--- src/rtl/z_stream_packer.sv ---
// z_stream_packer
// Packs a serial bit stream (one bit per qualified cycle) LSB-first into
// WIDTH-bit words and presents them on a valid/ready port together with
// a population count. Two words of storage: one in the output register
// and one in the shift register. Bits offered while both are full are
// dropped and recorded in a sticky overflow flag.

module z_stream_packer #(
  parameter int WIDTH = 8,
  parameter int CNT_W = 4
) (
  input  logic             clock,
  input  logic             reset,
  input  logic             bit_in,
  input  logic             bit_valid,
  input  logic             word_ready,
  input  logic             ovf_clear,
  output logic [WIDTH-1:0] word_out,
  output logic             word_valid,
  output logic [CNT_W-1:0] ones_count,
  output logic             overflow
);

  typedef enum logic {
    COLLECT = 1'b0,
    HOLD    = 1'b1
  } state_t;

  state_t           state;
  logic [WIDTH-1:0] sr;
  logic [CNT_W-1:0] cnt;

  logic             drain;
  logic             out_free;
  logic             last_bit;
  logic             drop;
  logic [WIDTH-1:0] collect_word;

  // Number of ones in a word; the result fits because 2^CNT_W > WIDTH.
  function automatic logic [CNT_W-1:0] popcount(input logic [WIDTH-1:0] w);
    logic [CNT_W-1:0] n;
    n = '0;
    for (int i = 0; i < WIDTH; i++) begin
      n = n + CNT_W'(w[i]);
    end
    return n;
  endfunction

  // The output register can take a new word when empty or being consumed now.
  assign drain        = word_valid & word_ready;
  assign out_free     = ~word_valid | drain;
  assign last_bit     = (cnt == CNT_W'(WIDTH - 1));
  assign drop         = (state == HOLD) & ~out_free & bit_valid;
  // Word completed directly from the incoming bit, bypassing sr[WIDTH-1].
  assign collect_word = {bit_in, sr[WIDTH-2:0]};

  // Packing FSM: collects bits into sr, moves complete words into the output register.
  always_ff @(posedge clock or negedge reset) begin
    if (!reset) begin
      state      <= COLLECT;
      sr         <= '0;
      cnt        <= '0;
      word_out   <= '0;
      ones_count <= '0;
      word_valid <= 1'b0;
    end else begin
      // A consumed word empties the output unless a new word loads below.
      if (drain) begin
        word_valid <= 1'b0;
      end

      case (state)
        COLLECT: begin
          if (bit_valid) begin
            if (last_bit && out_free) begin
              // Final bit goes straight to the output together with sr.
              word_out   <= collect_word;
              ones_count <= popcount(collect_word);
              word_valid <= 1'b1;
              cnt        <= '0;
            end else begin
              for (int i = 0; i < WIDTH; i++) begin
                if (cnt == CNT_W'(i)) begin
                  sr[i] <= bit_in;
                end
              end
              if (last_bit) begin
                // sr now holds a complete word that must wait for the output.
                state <= HOLD;
              end else begin
                cnt <= cnt + CNT_W'(1);
              end
            end
          end
        end

        HOLD: begin
          if (out_free) begin
            word_out   <= sr;
            ones_count <= popcount(sr);
            word_valid <= 1'b1;
            state      <= COLLECT;
            // The transfer cycle can still accept the first bit of the next word.
            if (bit_valid) begin
              sr[0] <= bit_in;
              cnt   <= CNT_W'(1);
            end else begin
              cnt   <= '0;
            end
          end
        end

        default: begin
          state <= COLLECT;
        end
      endcase
    end
  end

  // Sticky overflow: a drop wins over a clear in the same cycle.
  always_ff @(posedge clock or negedge reset) begin
    if (!reset) begin
      overflow <= 1'b0;
    end else if (drop) begin
      overflow <= 1'b1;
    end else if (ovf_clear) begin
      overflow <= 1'b0;
    end
  end

endmodule

--- config.mk ---
export PLATFORM = ihp-sg13g2
export DESIGN_NAME = z_stream_packer
export DESIGN_NICKNAME = d
export VERILOG_FILES = /design/src/rtl/z_stream_packer.sv
export SDC_FILE = /design/constraint.sdc
export NUM_CORES = 1
export LEC_CHECK = 0
export ABC_CLOCK_PERIOD_IN_PS = 1300
export BUFFER_PORTS_ARGS = -buffer_cell sg13g2_buf_2
export CAP_MARGIN = 30
export CORE_MARGIN = 20
export CORE_UTILIZATION = 51
export CTS_CLUSTER_DIAMETER = 50
export DETAILED_ROUTE_END_ITERATION = 10
export PLACE_DENSITY = 0.81
export SLEW_MARGIN = 0
export SYNTH_ARGS = -nofsm -noshare
export SYNTH_HDL_FRONTEND = slang
export SYNTH_SLANG_ARGS = --single-unit
--- constraint.sdc ---
create_clock -name clock -period 1.3 [get_ports clock]
set_clock_uncertainty 0.15 [all_clocks]
set_input_delay 0 -clock clock [delete_from_list [all_inputs] [get_ports clock]]
set_output_delay 0 -clock clock [all_outputs]
set_load 0.03 [all_outputs]
# Word level (Yosys, flattened, before mapping)
# Index checks and enable logic that the tools add are counted.
# word_totals
inputBits	6
reg_bits	27
out_inout_bits	14
wordCells	90
# op_classes
n_bitwise	8
mux	32
eq_ne	14
reduce_logical	13
n_addsub	9
# ops
op	count
4-bit two-way mux	7
4-bit AND reduction	7
8-bit two-way mux	3
4-bit by 1-bit adder with 4-bit output	5
4-bit by 3-bit == test with 1-bit output (second input constant)	4
1-bit two-way mux	16
4-bit case mux with 2 select lines	2
8-bit case mux with 2 select lines	1
2-bit inequality test (second input constant)	5
4-bit by 2-bit == test with 1-bit output (second input constant)	2
1-bit case mux with 2 select lines	3
3-bit AND reduction	2
5-bit AND reduction	1
3-bit by 1-bit adder with 4-bit output	1
4-bit by 1-bit adder with 4-bit output (second input constant)	1
4-bit by 1-bit == test with 1-bit output (second input constant)	1
4-bit logical NOT	1
1-bit NOT	4
2-bit by 1-bit adder with 3-bit output	1
1-bit bitwise AND	3
3-bit inequality test (second input constant)	1
1-bit by 1-bit adder with 2-bit output	1
2-bit by 1-bit inequality test with 1-bit output (second input constant)	1
2-bit nonzero test	1
2 further kinds	2

# Depth between registers and ports, before layout
# Gate-level depths: netlist of run 1.
# logic_depth
depth_word	10
depth_mapped	8
depth_no_buf	7

# Least setup slack after synthesis of run 1
# Ideal clock, no wire load.
# synth_path
kind	reg2reg
start	register sr[1]
end	register ones_count[2]
synth_period_minus_slack_ns	1.402
setup_ns	0.123
path_buffers	0
path_stages_with_launch	8
arrival_time_ns	1.129
slack_ns	-0.102
required_time_ns	1.027
path_cell_list	dfrbpq_1 > xnor2_1 > xnor2_1 > xnor2_1 > nor4_1 > nor4_2 > xnor2_1 > o21ai_1
# synth_via
elab_chain_len	10
word_cells_on_any_way	12
cone_classes	add/sub: 8; mux: 4
# synth_lines
item	line	text
start: declaration	30	logic [WIDTH-1:0] sr;
start signal: indexed assignment	84	sr[i] <= bit_in;
1-bit by 1-bit adder with 2-bit output *	44	n = n + CNT_W'(w[i]);
2-bit by 1-bit adder with 3-bit output *	44	
3-bit by 1-bit adder with 4-bit output *	44	
4-bit by 1-bit adder with 4-bit output * (3 in a row)	44	
4-bit by 1-bit adder with 4-bit output	44	
4-bit two-way mux	75	if (last_bit && out_free) begin
4-bit two-way mux	74	if (bit_valid) begin
4-bit case mux with 2 select lines *	72	case (state)
end signal: assignment	78	ones_count <= popcount(collect_word);
end signal: assignment	100	ones_count <= popcount(sr);
end: declaration	20	output logic [CNT_W-1:0] ones_count,
# Mark *: on every way between the ends. The rest lies on a longest branch, timed or not. The select of a mux whose other input is x is not followed.
# A chain may end at the register's enable or synchronous reset.

# Worst setup path in the final report of run 1
# layout_path
start	register sr[3]
end	register ones_count[2]
# layout_via
elab_chain_len	8
word_cells_on_any_way	10
cone_classes	add/sub: 6; mux: 4
# layout_lines
item	line
3-bit by 1-bit adder with 4-bit output *	44
4-bit by 1-bit adder with 4-bit output * (3 in a row)	44
4-bit by 1-bit adder with 4-bit output	44
4-bit two-way mux	75
4-bit two-way mux	74
4-bit case mux with 2 select lines *	72
# Marked as above.

==> flow_summary.json, run 1 <==
{
  "status": "finished with violations",
  "violations": "setup timing",
  "hold_start": "bit_in",
  "dieHeight_um": 112,
  "root_buffer": "buf_4",
  "via_per_inst": 6.09,
  "drive_gt1_frac": 0.241,
  "tritoncts": "done",
  "start_util": 0.544,
  "whs_path_depth": 3,
  "drt_iter0_drc": 99,
  "clk_pin_slew_ns": 0.05,
  "drv_fanout": 0,
  "fin_ws_ns": -0.158,
  "synth_cell_types": 27,
  "final_cells": 212,
  "ys_dominant_reg_cell": "dfrbpq_1",
  "min_period_ns": 1.46,
  "antenna_found_initial": 0,
  "ys_warn_count": 1,
  "hold_viol_final": 0,
  "die_width_um": 112,
  "routedWlPerCell_um": 22.8,
  "layout_common_cells": "29 x buf_1, 25 x buf_2, 21 x dfrbpq_1",
  "timing.final.crit_share": 1.12,
  "path_buf_inv": 1,
  "cts.path.max_buffers": 2,
  "drtAntennaViolNets": 0,
  "crit_fanout": 5,
  "endpoint_kind": "flip-flop",
  "diodes": 0,
  "ioPinCount": 20,
  "ff2ff_path_depth": 8,
  "drv_cap": 0,
  "dr.pass1.iters": 4,
  "io_buffer_count": 19,
  "cp.arrival_ns": 1.39,
  "post-route-util": 0.679,
  "worst_setup_path_start_kind": "flip-flop",
  "vias": 1292,
  "tightestPinTransition_ns": 0.260,
  "max_stage_delay_ns": 0.21,
  "synthesis.nets": 157,
  "tapcell.inserted": 0,
  "grt_pass1_wl_um": 7830,
  "crit_family": "XOR/XNOR gates",
  "place_hpwl_um": 3610,
  "hold_class": "primary input to flip-flop",
  "gp_congestion": 0.481,
  "required_ns": 1.23,
  "grt_max_degree": 9,
  "syn_area_um2": 2650,
  "dieArea_um2": 12500,
  "path_cells": "xnor2_1, xnor2_1, xnor2_1, buf_4, nor4_2, nor4_2, xnor2_1, o21ai_1",
  "syn_area_per_cell_um2": 17.5,
  "area_growth_pct": 24.9,
  "slew_headroom": 0.896,
  "final-max-slew-violation-count": 0,
  "setup_viol": 4,
  "track_usage": 0.0554,
  "syn_inst": 151,
  "max_freq_mhz": 686,
  "htreeDepth": 2,
  "holdPathEnd": "sr[5]$_DFFE_PN0P_",
  "crit_path_frequent_cell": "xnor2_1",
  "core_um2": 4870,
  "grt_pass1_vias": 1310,
  "timing.rr.end": "ones_count[2]$_DFFE_PN0P_",
  "wirelength_um": 4840,
  "ir_drop_mv": 7.80,
  "placed_cells": 192,
  "fin_nets": 217,
  "fin_setup_tns_ns": -0.544,
  "p_leak_nw": 121,
  "ys_ff_latch": 27,
  "timing.reg2reg.setup_slack_ns": -0.16,
  "cts_buffers": 5,
  "num_rows": 18,
  "reg2reg_from": "sr[3]$_DFFE_PN0P_",
  "yosysSeqAreaShare": 0.500,
  "rsz0062_at_grt": "yes",
  "drc_errors": 0,
  "cts_sinks": 27,
  "powerDensity_nw_per_um2": 1280,
  "final_common_cell": "buf_1",
  "grt-ovfl-total": 0,
  "clk_latency_ns": 0.19,
  "path_class": "flip-flop to flip-flop",
  "timing.critical_path.slowest_stage_cell": "dfrbpq_2"
}
per-layer routing:
layer | wire, µm | track usage | up-vias
Metal1 | - | - | 674
Metal2 | 2810 | 0.159 | 588
Metal3 | 1880 | 0.0744 | 30
Metal4 | 154 | 0 | 0
Metal5 | 0 | 0 | -
worst reg2reg max path, stage by stage (launching register included):
cell,delay [ns]
dfrbpq_2,0.21
xnor2_1,0.10
xnor2_1,0.16
xnor2_1,0.14
buf_4,0.15
nor4_2,0.06
nor4_2,0.19
xnor2_1,0.13
o21ai_1,0.06
through the flow:
stage	hold WS [ns]	power, mW	worst slack [ns]	area (µm²)
6_report	0.0373	4.22	-0.158	3300
5_1_grt	0.0495	4.47	-0.257	3300
4_1_cts	0.0263	4.11	-0.112	3260
3_5_place_dp	-0.00454	3.58	-0.190	3030
3_3_place_gp	-0.00520	3.49	-0.114	3030
2_1_floorplan	-0.0687	3.03	-0.0835	2690
logic make-up (layout without fill, tap and decap cells):
kind of cell | count (synthesis) | count (layout) | share of synthesized area
simple gates | 66 | 66 | 0.232
flops | 27 | 27 | 0.500
compound gates | 22 | 22 | 0.0823
mux | 14 | 14 | 0.0974
xor+xnor | 11 | 11 | 0.0604
buf+inv | 11 | 72 | 0.0281
sequential cells by signal, summed over array words and instances (netlist names):
signal      cells
cnt             4
ones_count      4
overflow        1
sr              8
state           1
word_out        8
word_valid      1
final cells by class:
cell class | instances | area [µm²]
Sequential cell | 27 | 1330
Multi-Input combinational cell | 113 | 1310
Inverter | 5 | 27.2
Clock inverter | 1 | 5.44
Fill cell | 228 | 1560
Clock buffer | 7 | 87.1
Timing Repair Buffer | 59 | 541
worst max-delay path by stage:
stage                      start                        end  slack (ns)  depth (start not counted)
2_1_floorplan  sr[1]$_DFFE_PN0P_  ones_count[2]$_DFFE_PN0P_       -0.08                          7
3_3_place_gp   sr[3]$_DFFE_PN0P_  ones_count[2]$_DFFE_PN0P_       -0.11                          7
3_5_place_dp   sr[3]$_DFFE_PN0P_  ones_count[1]$_DFFE_PN0P_       -0.19                          7
4_1_cts        sr[3]$_DFFE_PN0P_  ones_count[2]$_DFFE_PN0P_       -0.11                          8
5_1_grt        sr[3]$_DFFE_PN0P_  ones_count[2]$_DFFE_PN0P_       -0.26                          8
6_report       sr[3]$_DFFE_PN0P_  ones_count[2]$_DFFE_PN0P_       -0.16                          8
synthesized netlist by cell type (4+ instances only):
| cell | instances | area [µm²] |
|---|---|---|
| a21o_1 | 5 | 63.5 |
| a21oi_1 | 5 | 45.4 |
| buf_1 | 4 | 29.0 |
| dfrbpq_1 | 27 | 1320 |
| inv_1 | 5 | 27.2 |
| mux2_1 | 12 | 218 |
| nand2_1 | 20 | 145 |
| nand3_1 | 8 | 72.6 |
| nand4_1 | 5 | 54.4 |
| nor2_1 | 5 | 36.3 |
| nor2b_1 | 5 | 45.4 |
| nor3_1 | 4 | 36.3 |
| nor4_1 | 6 | 65.3 |
| o21ai_1 | 12 | 109 |
| xnor2_1 | 9 | 131 |
power by group:
| part | total (mW) | switching, mW | internal (mW) |
|---|---|---|---|
| Sequential | 1.78 | 0.174 | 1.61 |
| Combinational | 2.11 | 1.09 | 1.02 |
| Clock | 0.335 | 0.173 | 0.162 |
timing repair:
action                                 CTS  global route
setup endpoints to repair                4            11
pin swaps                                9            10
setup buffers                            7             1
endpoints found under the hold margin   10             0
resized for setup                        5             8
hold buffers                             4             0
(Power assumes the default switching activity.)
==> inputs of run 2 (changes only) <==
- ABC_CLOCK_PERIOD_IN_PS: 1300 -> 1700
- CORE_MARGIN: 20 -> unset
- CORE_UTILIZATION: 51 -> 55
- PLACE_DENSITY: 0.81 -> 0.83
- RECOVER_POWER: unset -> 50
- clock period: 1.3 -> 1.7 ns (I/O delays scaled with it)
==> flow_summary.json, run 2 (synthesis results as in run 1) <==
{
  "fin_nets": 195,
  "layout_common_cells": "27 x dfrbpq_1, 24 x buf_1, 20 x nand2_1",
  "post-route-util": 0.678,
  "routedWlPerCell_um": 23.7,
  "max_freq_mhz": 621,
  "via_per_inst": 6.36,
  "clk_pin_slew_ns": 0.08,
  "cts_sinks": 27,
  "hold_start": "ones_count[1]$_DFFE_PN0P_",
  "track_usage": 0.0621,
  "status": "completed",
  "gp_congestion": 0.468,
  "tritoncts": "done",
  "n_fill_cell": 216,
  "hold_class": "flip-flop to flip-flop",
  "reg.largest.list": "sr (8), word_out (8)",
  "drtAntennaViolNets": 0,
  "htreeDepth": 2,
  "slew_headroom": 0.883,
  "drive_gt1_frac": 0.0798,
  "path_class": "flip-flop to flip-flop",
  "max_stage_delay_ns": 0.27,
  "endpoint_kind": "flip-flop",
  "timing.rr.end": "ones_count[2]$_DFFE_PN0P_",
  "reg2reg_from": "sr[5]$_DFFE_PN0P_",
  "grt-ovfl-total": 0,
  "whs_path_depth": 2,
  "multiInputGateArea_um2": 1250,
  "num_rows": 17,
  "grt_pass1_vias": 1146,
  "diodes": 0,
  "wirelength_um": 4450,
  "grt_max_degree": 9,
  "die_width_um": 104,
  "fin_setup_tns_ns": 0,
  "timing.final.crit_share": 0.947,
  "path_cells": "a21o_1, a21o_1, nand4_1, nor4_1, nor4_2, xnor2_1, o21ai_1",
  "cts.path.max_buffers": 2,
  "tightestPinTransition_ns": 0.295,
  "cp.arrival_ns": 1.55,
  "hold_viol_final": 0,
  "ctsResizeCount": 0,
  "drv_fanout": 0,
  "io_buffer_count": 19,
  "cts_buffers": 5,
  "drt_iter0_drc": 106,
  "final_common_cell": "dfrbpq_1",
  "rsz0062_at_grt": "no",
  "crit_fanout": 7,
  "area_growth_pct": 13.1,
  "regArea_um2": 1320,
  "tapcell.inserted": 0,
  "timing.critical_path.slowest_stage_cell": "nor4_1",
  "dieHeight_um": 104,
  "place_hpwl_um": 3320,
  "powerDensity_nw_per_um2": 921,
  "drc_errors": 0,
  "final-max-slew-violation-count": 0,
  "ir_drop_mv": 5.63,
  "route.top_layer_used": "Metal4",
  "dr.pass1.iters": 4,
  "start_util": 0.600,
  "ff2ff_path_depth": 7,
  "dieArea_um2": 10900,
  "crit_path_frequent_cell": "a21o_1",
  "root_buffer": "buf_2",
  "setup_viol": 0,
  "core_um2": 4410,
  "worst_setup_path_start_kind": "flip-flop",
  "dr_wl_metal3_um": 1740,
  "grt_pass1_wl_um": 7340,
  "clk_latency_ns": 0.21,
  "ioPinCount": 20,
  "holdPathEnd": "ones_count[1]$_DFFE_PN0P_",
  "wl_metal2_um": 2520,
  "p_leak_nw": 105,
  "vias": 1195,
  "drv_cap": 0,
  "dr_wl_metal4_um": 195,
  "timing.reg2reg.setup_slack_ns": 0.09,
  "required_ns": 1.64,
  "min_period_ns": 1.61,
  "antenna_found_initial": 0
}
-- run 2: report_power, final --
group	internal [mW]	switching (mW)
clock network	0.0610	0.127
logic	0.534	0.654
registers	1.21	0.167
-- run 2: per-stage QoR --
stage,hold WS [ns],power [mW],cells,area (µm²),setup WS (ns)
5_1_grt,0.161,2.93,188,2990,0.0316
3_5_place_dp,0.00517,2.57,174,2840,0.146
6_report,0.139,2.76,188,2990,0.0898
4_1_cts,0.147,2.75,187,3010,0.113
2_1_floorplan,-0.0687,2.28,151,2650,0.298
3_3_place_gp,-0.00516,2.51,174,2840,0.228
-- run 2: timing repair --
item                                    CTS  global route
endpoints found under the setup margin    0             2
endpoints found under the hold margin    14             0
setup buffers                             0             1
hold buffers                              7             0
-- run 2: final cells by class --
type,instances,share of cell area
clock inverters,1,0.00182
repair buffers,37,0.115
multi-input cells,113,0.417
inverters,5,0.00910
clock buffers,5,0.0152
flip-flops and latches,27,0.442
-- run 2: worst max-delay path by stage --
stage	startpoint	endpoint	slack (ns)	cells past startpoint
finish	sr[5]$_DFFE_PN0P_	ones_count[2]$_DFFE_PN0P_	0.09	7
floorplan	sr[1]$_DFFE_PN0P_	ones_count[2]$_DFFE_PN0P_	0.30	7
detailed placement	sr[6]$_DFFE_PN0P_	ones_count[2]$_DFFE_PN0P_	0.15	7
global route	sr[1]$_DFFE_PN0P_	ones_count[1]$_DFFE_PN0P_	0.03	7
CTS	sr[1]$_DFFE_PN0P_	ones_count[2]$_DFFE_PN0P_	0.11	7
global placement	sr[1]$_DFFE_PN0P_	ones_count[2]$_DFFE_PN0P_	0.23	7
-- run 2: per-layer routing --
layer   GRT usage  vias up
Metal4          0        0
Metal1          -      624
Metal5          0        -
Metal3     0.0781       38
Metal2      0.185      533
-- run 2: critical path: cells and delay by family (launching register included) --
family,cells,cell delay (ns)
and+or+nand+nor,3,0.60
DFF,1,0.26
xor gates and xnor gates,1,0.11
AOI/OAI and AO/OA,3,0.37
==> inputs of run 3 (changes only) <==
- ABC_AREA: unset -> 1
- CORE_UTILIZATION: 55 -> 45
- CTS_CLUSTER_DIAMETER: 50 -> unset
- PLACE_DENSITY: 0.83 -> 0.71
==> flow_summary.json, run 3 <==
{
  "core_um2": 5310,
  "ys_dominant_reg_cell": "dfrbpq_1",
  "clock_power_share": 0.089,
  "tapcell.inserted": 0,
  "drv_fanout": 0,
  "tritoncts": "done",
  "htreeDepth": 2,
  "drc_errors": 0,
  "synth.most_common_cell": "dfrbpq_1",
  "synth_common_cells": "27 x dfrbpq_1, 26 x nand2_1, 18 x inv_1",
  "io_buffer_count": 19,
  "ff2ff_path_depth": 15,
  "fin_setup_tns_ns": 0,
  "switching_share": 0.352,
  "syn_area_um2": 2510,
  "vias": 1142,
  "required_ns": 1.63,
  "n_fill_cell": 301,
  "syn_area_per_cell_um2": 15.4,
  "max_freq_mhz": 659,
  "reg2reg_from": "sr[1]$_DFFE_PN0P_",
  "grt-ovfl-total": 0,
  "cts.path.max_buffers": 2,
  "whs_path_depth": 2,
  "layout_common_cells": "27 x dfrbpq_1, 26 x nand2_1, 22 x buf_1",
  "yosysSeqAreaShare": 0.527,
  "crit_family": "simple AND/OR/NAND/NOR gates",
  "path_buf_inv": 1,
  "tightestPinTransition_ns": 0.242,
  "combinationalPowerShare": 0.409,
  "via_per_inst": 5.74,
  "root_buffer": "buf_4",
  "routedWlPerCell_um": 19.1,
  "syn_inst": 163,
  "drtAntennaViolNets": 0,
  "p_leak_nw": 168,
  "reg.largest.list": "sr (8), word_out (8)",
  "area_growth_pct": 14.0,
  "fin_nets": 206,
  "timing.reg2reg.setup_slack_ns": 0.18,
  "ys_warn_count": 1,
  "clk_pin_slew_ns": 0.05,
  "endpoint_kind": "flip-flop",
  "synth_area_leaders": "dfrbpq_1 53%, nand2_1 7.5%, nand2_2 6.1%",
  "dieHeight_um": 110,
  "track_usage": 0.0478,
  "die_width_um": 110,
  "wl_metal2_um": 2120,
  "crit_path_frequent_cell": "nand2_2",
  "drive_gt1_frac": 0.141,
  "max_stage_delay_ns": 0.22,
  "num_rows": 19,
  "start_util": 0.472,
  "ioPinCount": 20,
  "holdPathEnd": "word_out[4]$_DFFE_PN0P_",
  "slew_headroom": 0.904,
  "drt_iter0_drc": 70,
  "cp.arrival_ns": 1.45,
  "final-max-slew-violation-count": 0,
  "path_class": "flip-flop to flip-flop",
  "grt_max_degree": 9,
  "timing.critical_path.slowest_stage_cell": "dfrbpq_1",
  "diodes": 0,
  "grt_pass1_vias": 1120,
  "cts_sinks": 27,
  "hold_start": "word_out[4]$_DFFE_PN0P_",
  "antenna_found_initial": 0,
  "timing.final.crit_share": 0.892,
  "ys_ff_latch": 27,
  "timing.rr.end": "ones_count[2]$_DFFE_PN0P_",
  "synth_cell_types": 21,
  "placed_cells": 186,
  "gp_congestion": 0.464,
  "dr.pass1.iters": 4,
  "synth_top_cell_by_area": "dfrbpq_1",
  "p_switching_mw": 0.945,
  "synth_top_area_share": 0.527,
  "final_common_cell": "dfrbpq_1",
  "ir_drop_mv": 3.50,
  "cts_setup_buffers": 0,
  "wirelength_um": 3810,
  "intPower_mw": 1.74,
  "dr_wl_metal3_um": 1530,
  "powerDensity_nw_per_um2": 940,
  "dieArea_um2": 12000,
  "status": "completed",
  "clk_latency_ns": 0.19,
  "rsz0062_at_grt": "no",
  "crit_fanout": 3,
  "hold_class": "flip-flop to flip-flop",
  "synthesis.nets": 169,
  "path_cells": "inv_4, nand2_2, nand3_1, nand3_1, nand3_1, nand3_1, nand2_1, nand2_1, nand2_2, nor2_2, nand2_2, nand2_2, nand2_2, nand2_2, nand2_2",
  "worst_setup_path_start_kind": "flip-flop",
  "grt_pass1_wl_um": 6540,
  "final_cells": 199,
  "cts_buffers": 5,
  "place_hpwl_um": 3130,
  "dr_wl_metal4_um": 158,
  "min_period_ns": 1.52,
  "setup_viol": 0,
  "hold_viol_final": 0,
  "p_seq_frac": 0.502,
  "drv_cap": 0
}
-- run 3: timing repair --
item,CTS,global route
hold buffers,7,0
endpoints found under the hold margin,15,0
resized for setup,0,0
endpoints found under the setup margin,0,0
-- run 3: how the worst max path moves through the flow --
stage | end | startpoint | slack (ns) | depth (start not counted)
6_report | ones_count[2]$_DFFE_PN0P_ | sr[1]$_DFFE_PN0P_ | 0.18 | 15
5_1_grt | ones_count[2]$_DFFE_PN0P_ | sr[0]$_DFFE_PN0P_ | 0.05 | 13
4_1_cts | ones_count[2]$_DFFE_PN0P_ | sr[1]$_DFFE_PN0P_ | 0.18 | 15
3_5_place_dp | ones_count[2]$_DFFE_PN0P_ | sr[1]$_DFFE_PN0P_ | 0.20 | 15
3_3_place_gp | ones_count[2]$_DFFE_PN0P_ | sr[1]$_DFFE_PN0P_ | 0.26 | 14
2_1_floorplan | ones_count[2]$_DFFE_PN0P_ | sr[1]$_DFFE_PN0P_ | 0.33 | 14
-- run 3: layout make-up --
type,count,area (µm²),share of cell area
Multi-Input combinational cell,113,1030,0.359
Inverter,20,120,0.0419
Sequential cell,27,1320,0.463
Clock buffer,5,72.6,0.0254
Timing Repair Buffer,33,310,0.109
Clock inverter,1,5.44,0.00190
-- run 3: tightest hold or removal path, cell delays in order, from the launching register on --
cell	delay, ns
dfrbpq_1	0.18
nand2_1	0.04
o21ai_1	0.04
-- run 3: cells by family after synthesis --
kind of cell,share of synthesized area
buffers and inverters,0.0630
XOR/XNOR,0.0174
multiplexers,0.00724
AO/OA/AOI/OAI,0.125
AND/OR/NAND/NOR,0.260
flip-flops,0.527
-- run 3: metrics by stage --
step	worst slack, ns	total power [mW]	area [µm²]	hold slack, ns	util
finish	0.183	2.69	2860	0.140	0.538
global route	0.0509	2.88	2860	0.157	0.538
CTS	0.184	2.74	2890	0.146	0.544
detailed placement	0.200	2.48	2690	0.0435	0.508
global placement	0.256	2.44	2690	0.0469	0.508
floorplan	0.333	2.21	2510	-0.0530	-
-- run 3: per-layer routing --
| metal | vias to the layer above | share of wire | track usage |
|---|---|---|---|
| Metal3 | 38 | 0.40 | 0.0686 |
| Metal4 | 0 | 0.042 | 0 |
| Metal5 | - | 0 | 0 |
| Metal1 | 620 | - | - |
| Metal2 | 484 | 0.56 | 0.131 |
-- run 3: power groups by stage --
stage / sequential [mW] / clock [mW] / combinational (mW)
3_5_place_dp: 1.36 / 0 / 1.12
4_1_cts: 1.35 / 0.250 / 1.14
6_report: 1.35 / 0.239 / 1.10
2_1_floorplan: 1.48 / 0 / 0.723
3_3_place_gp: 1.36 / 0 / 1.08
5_1_grt: 1.37 / 0.278 / 1.23
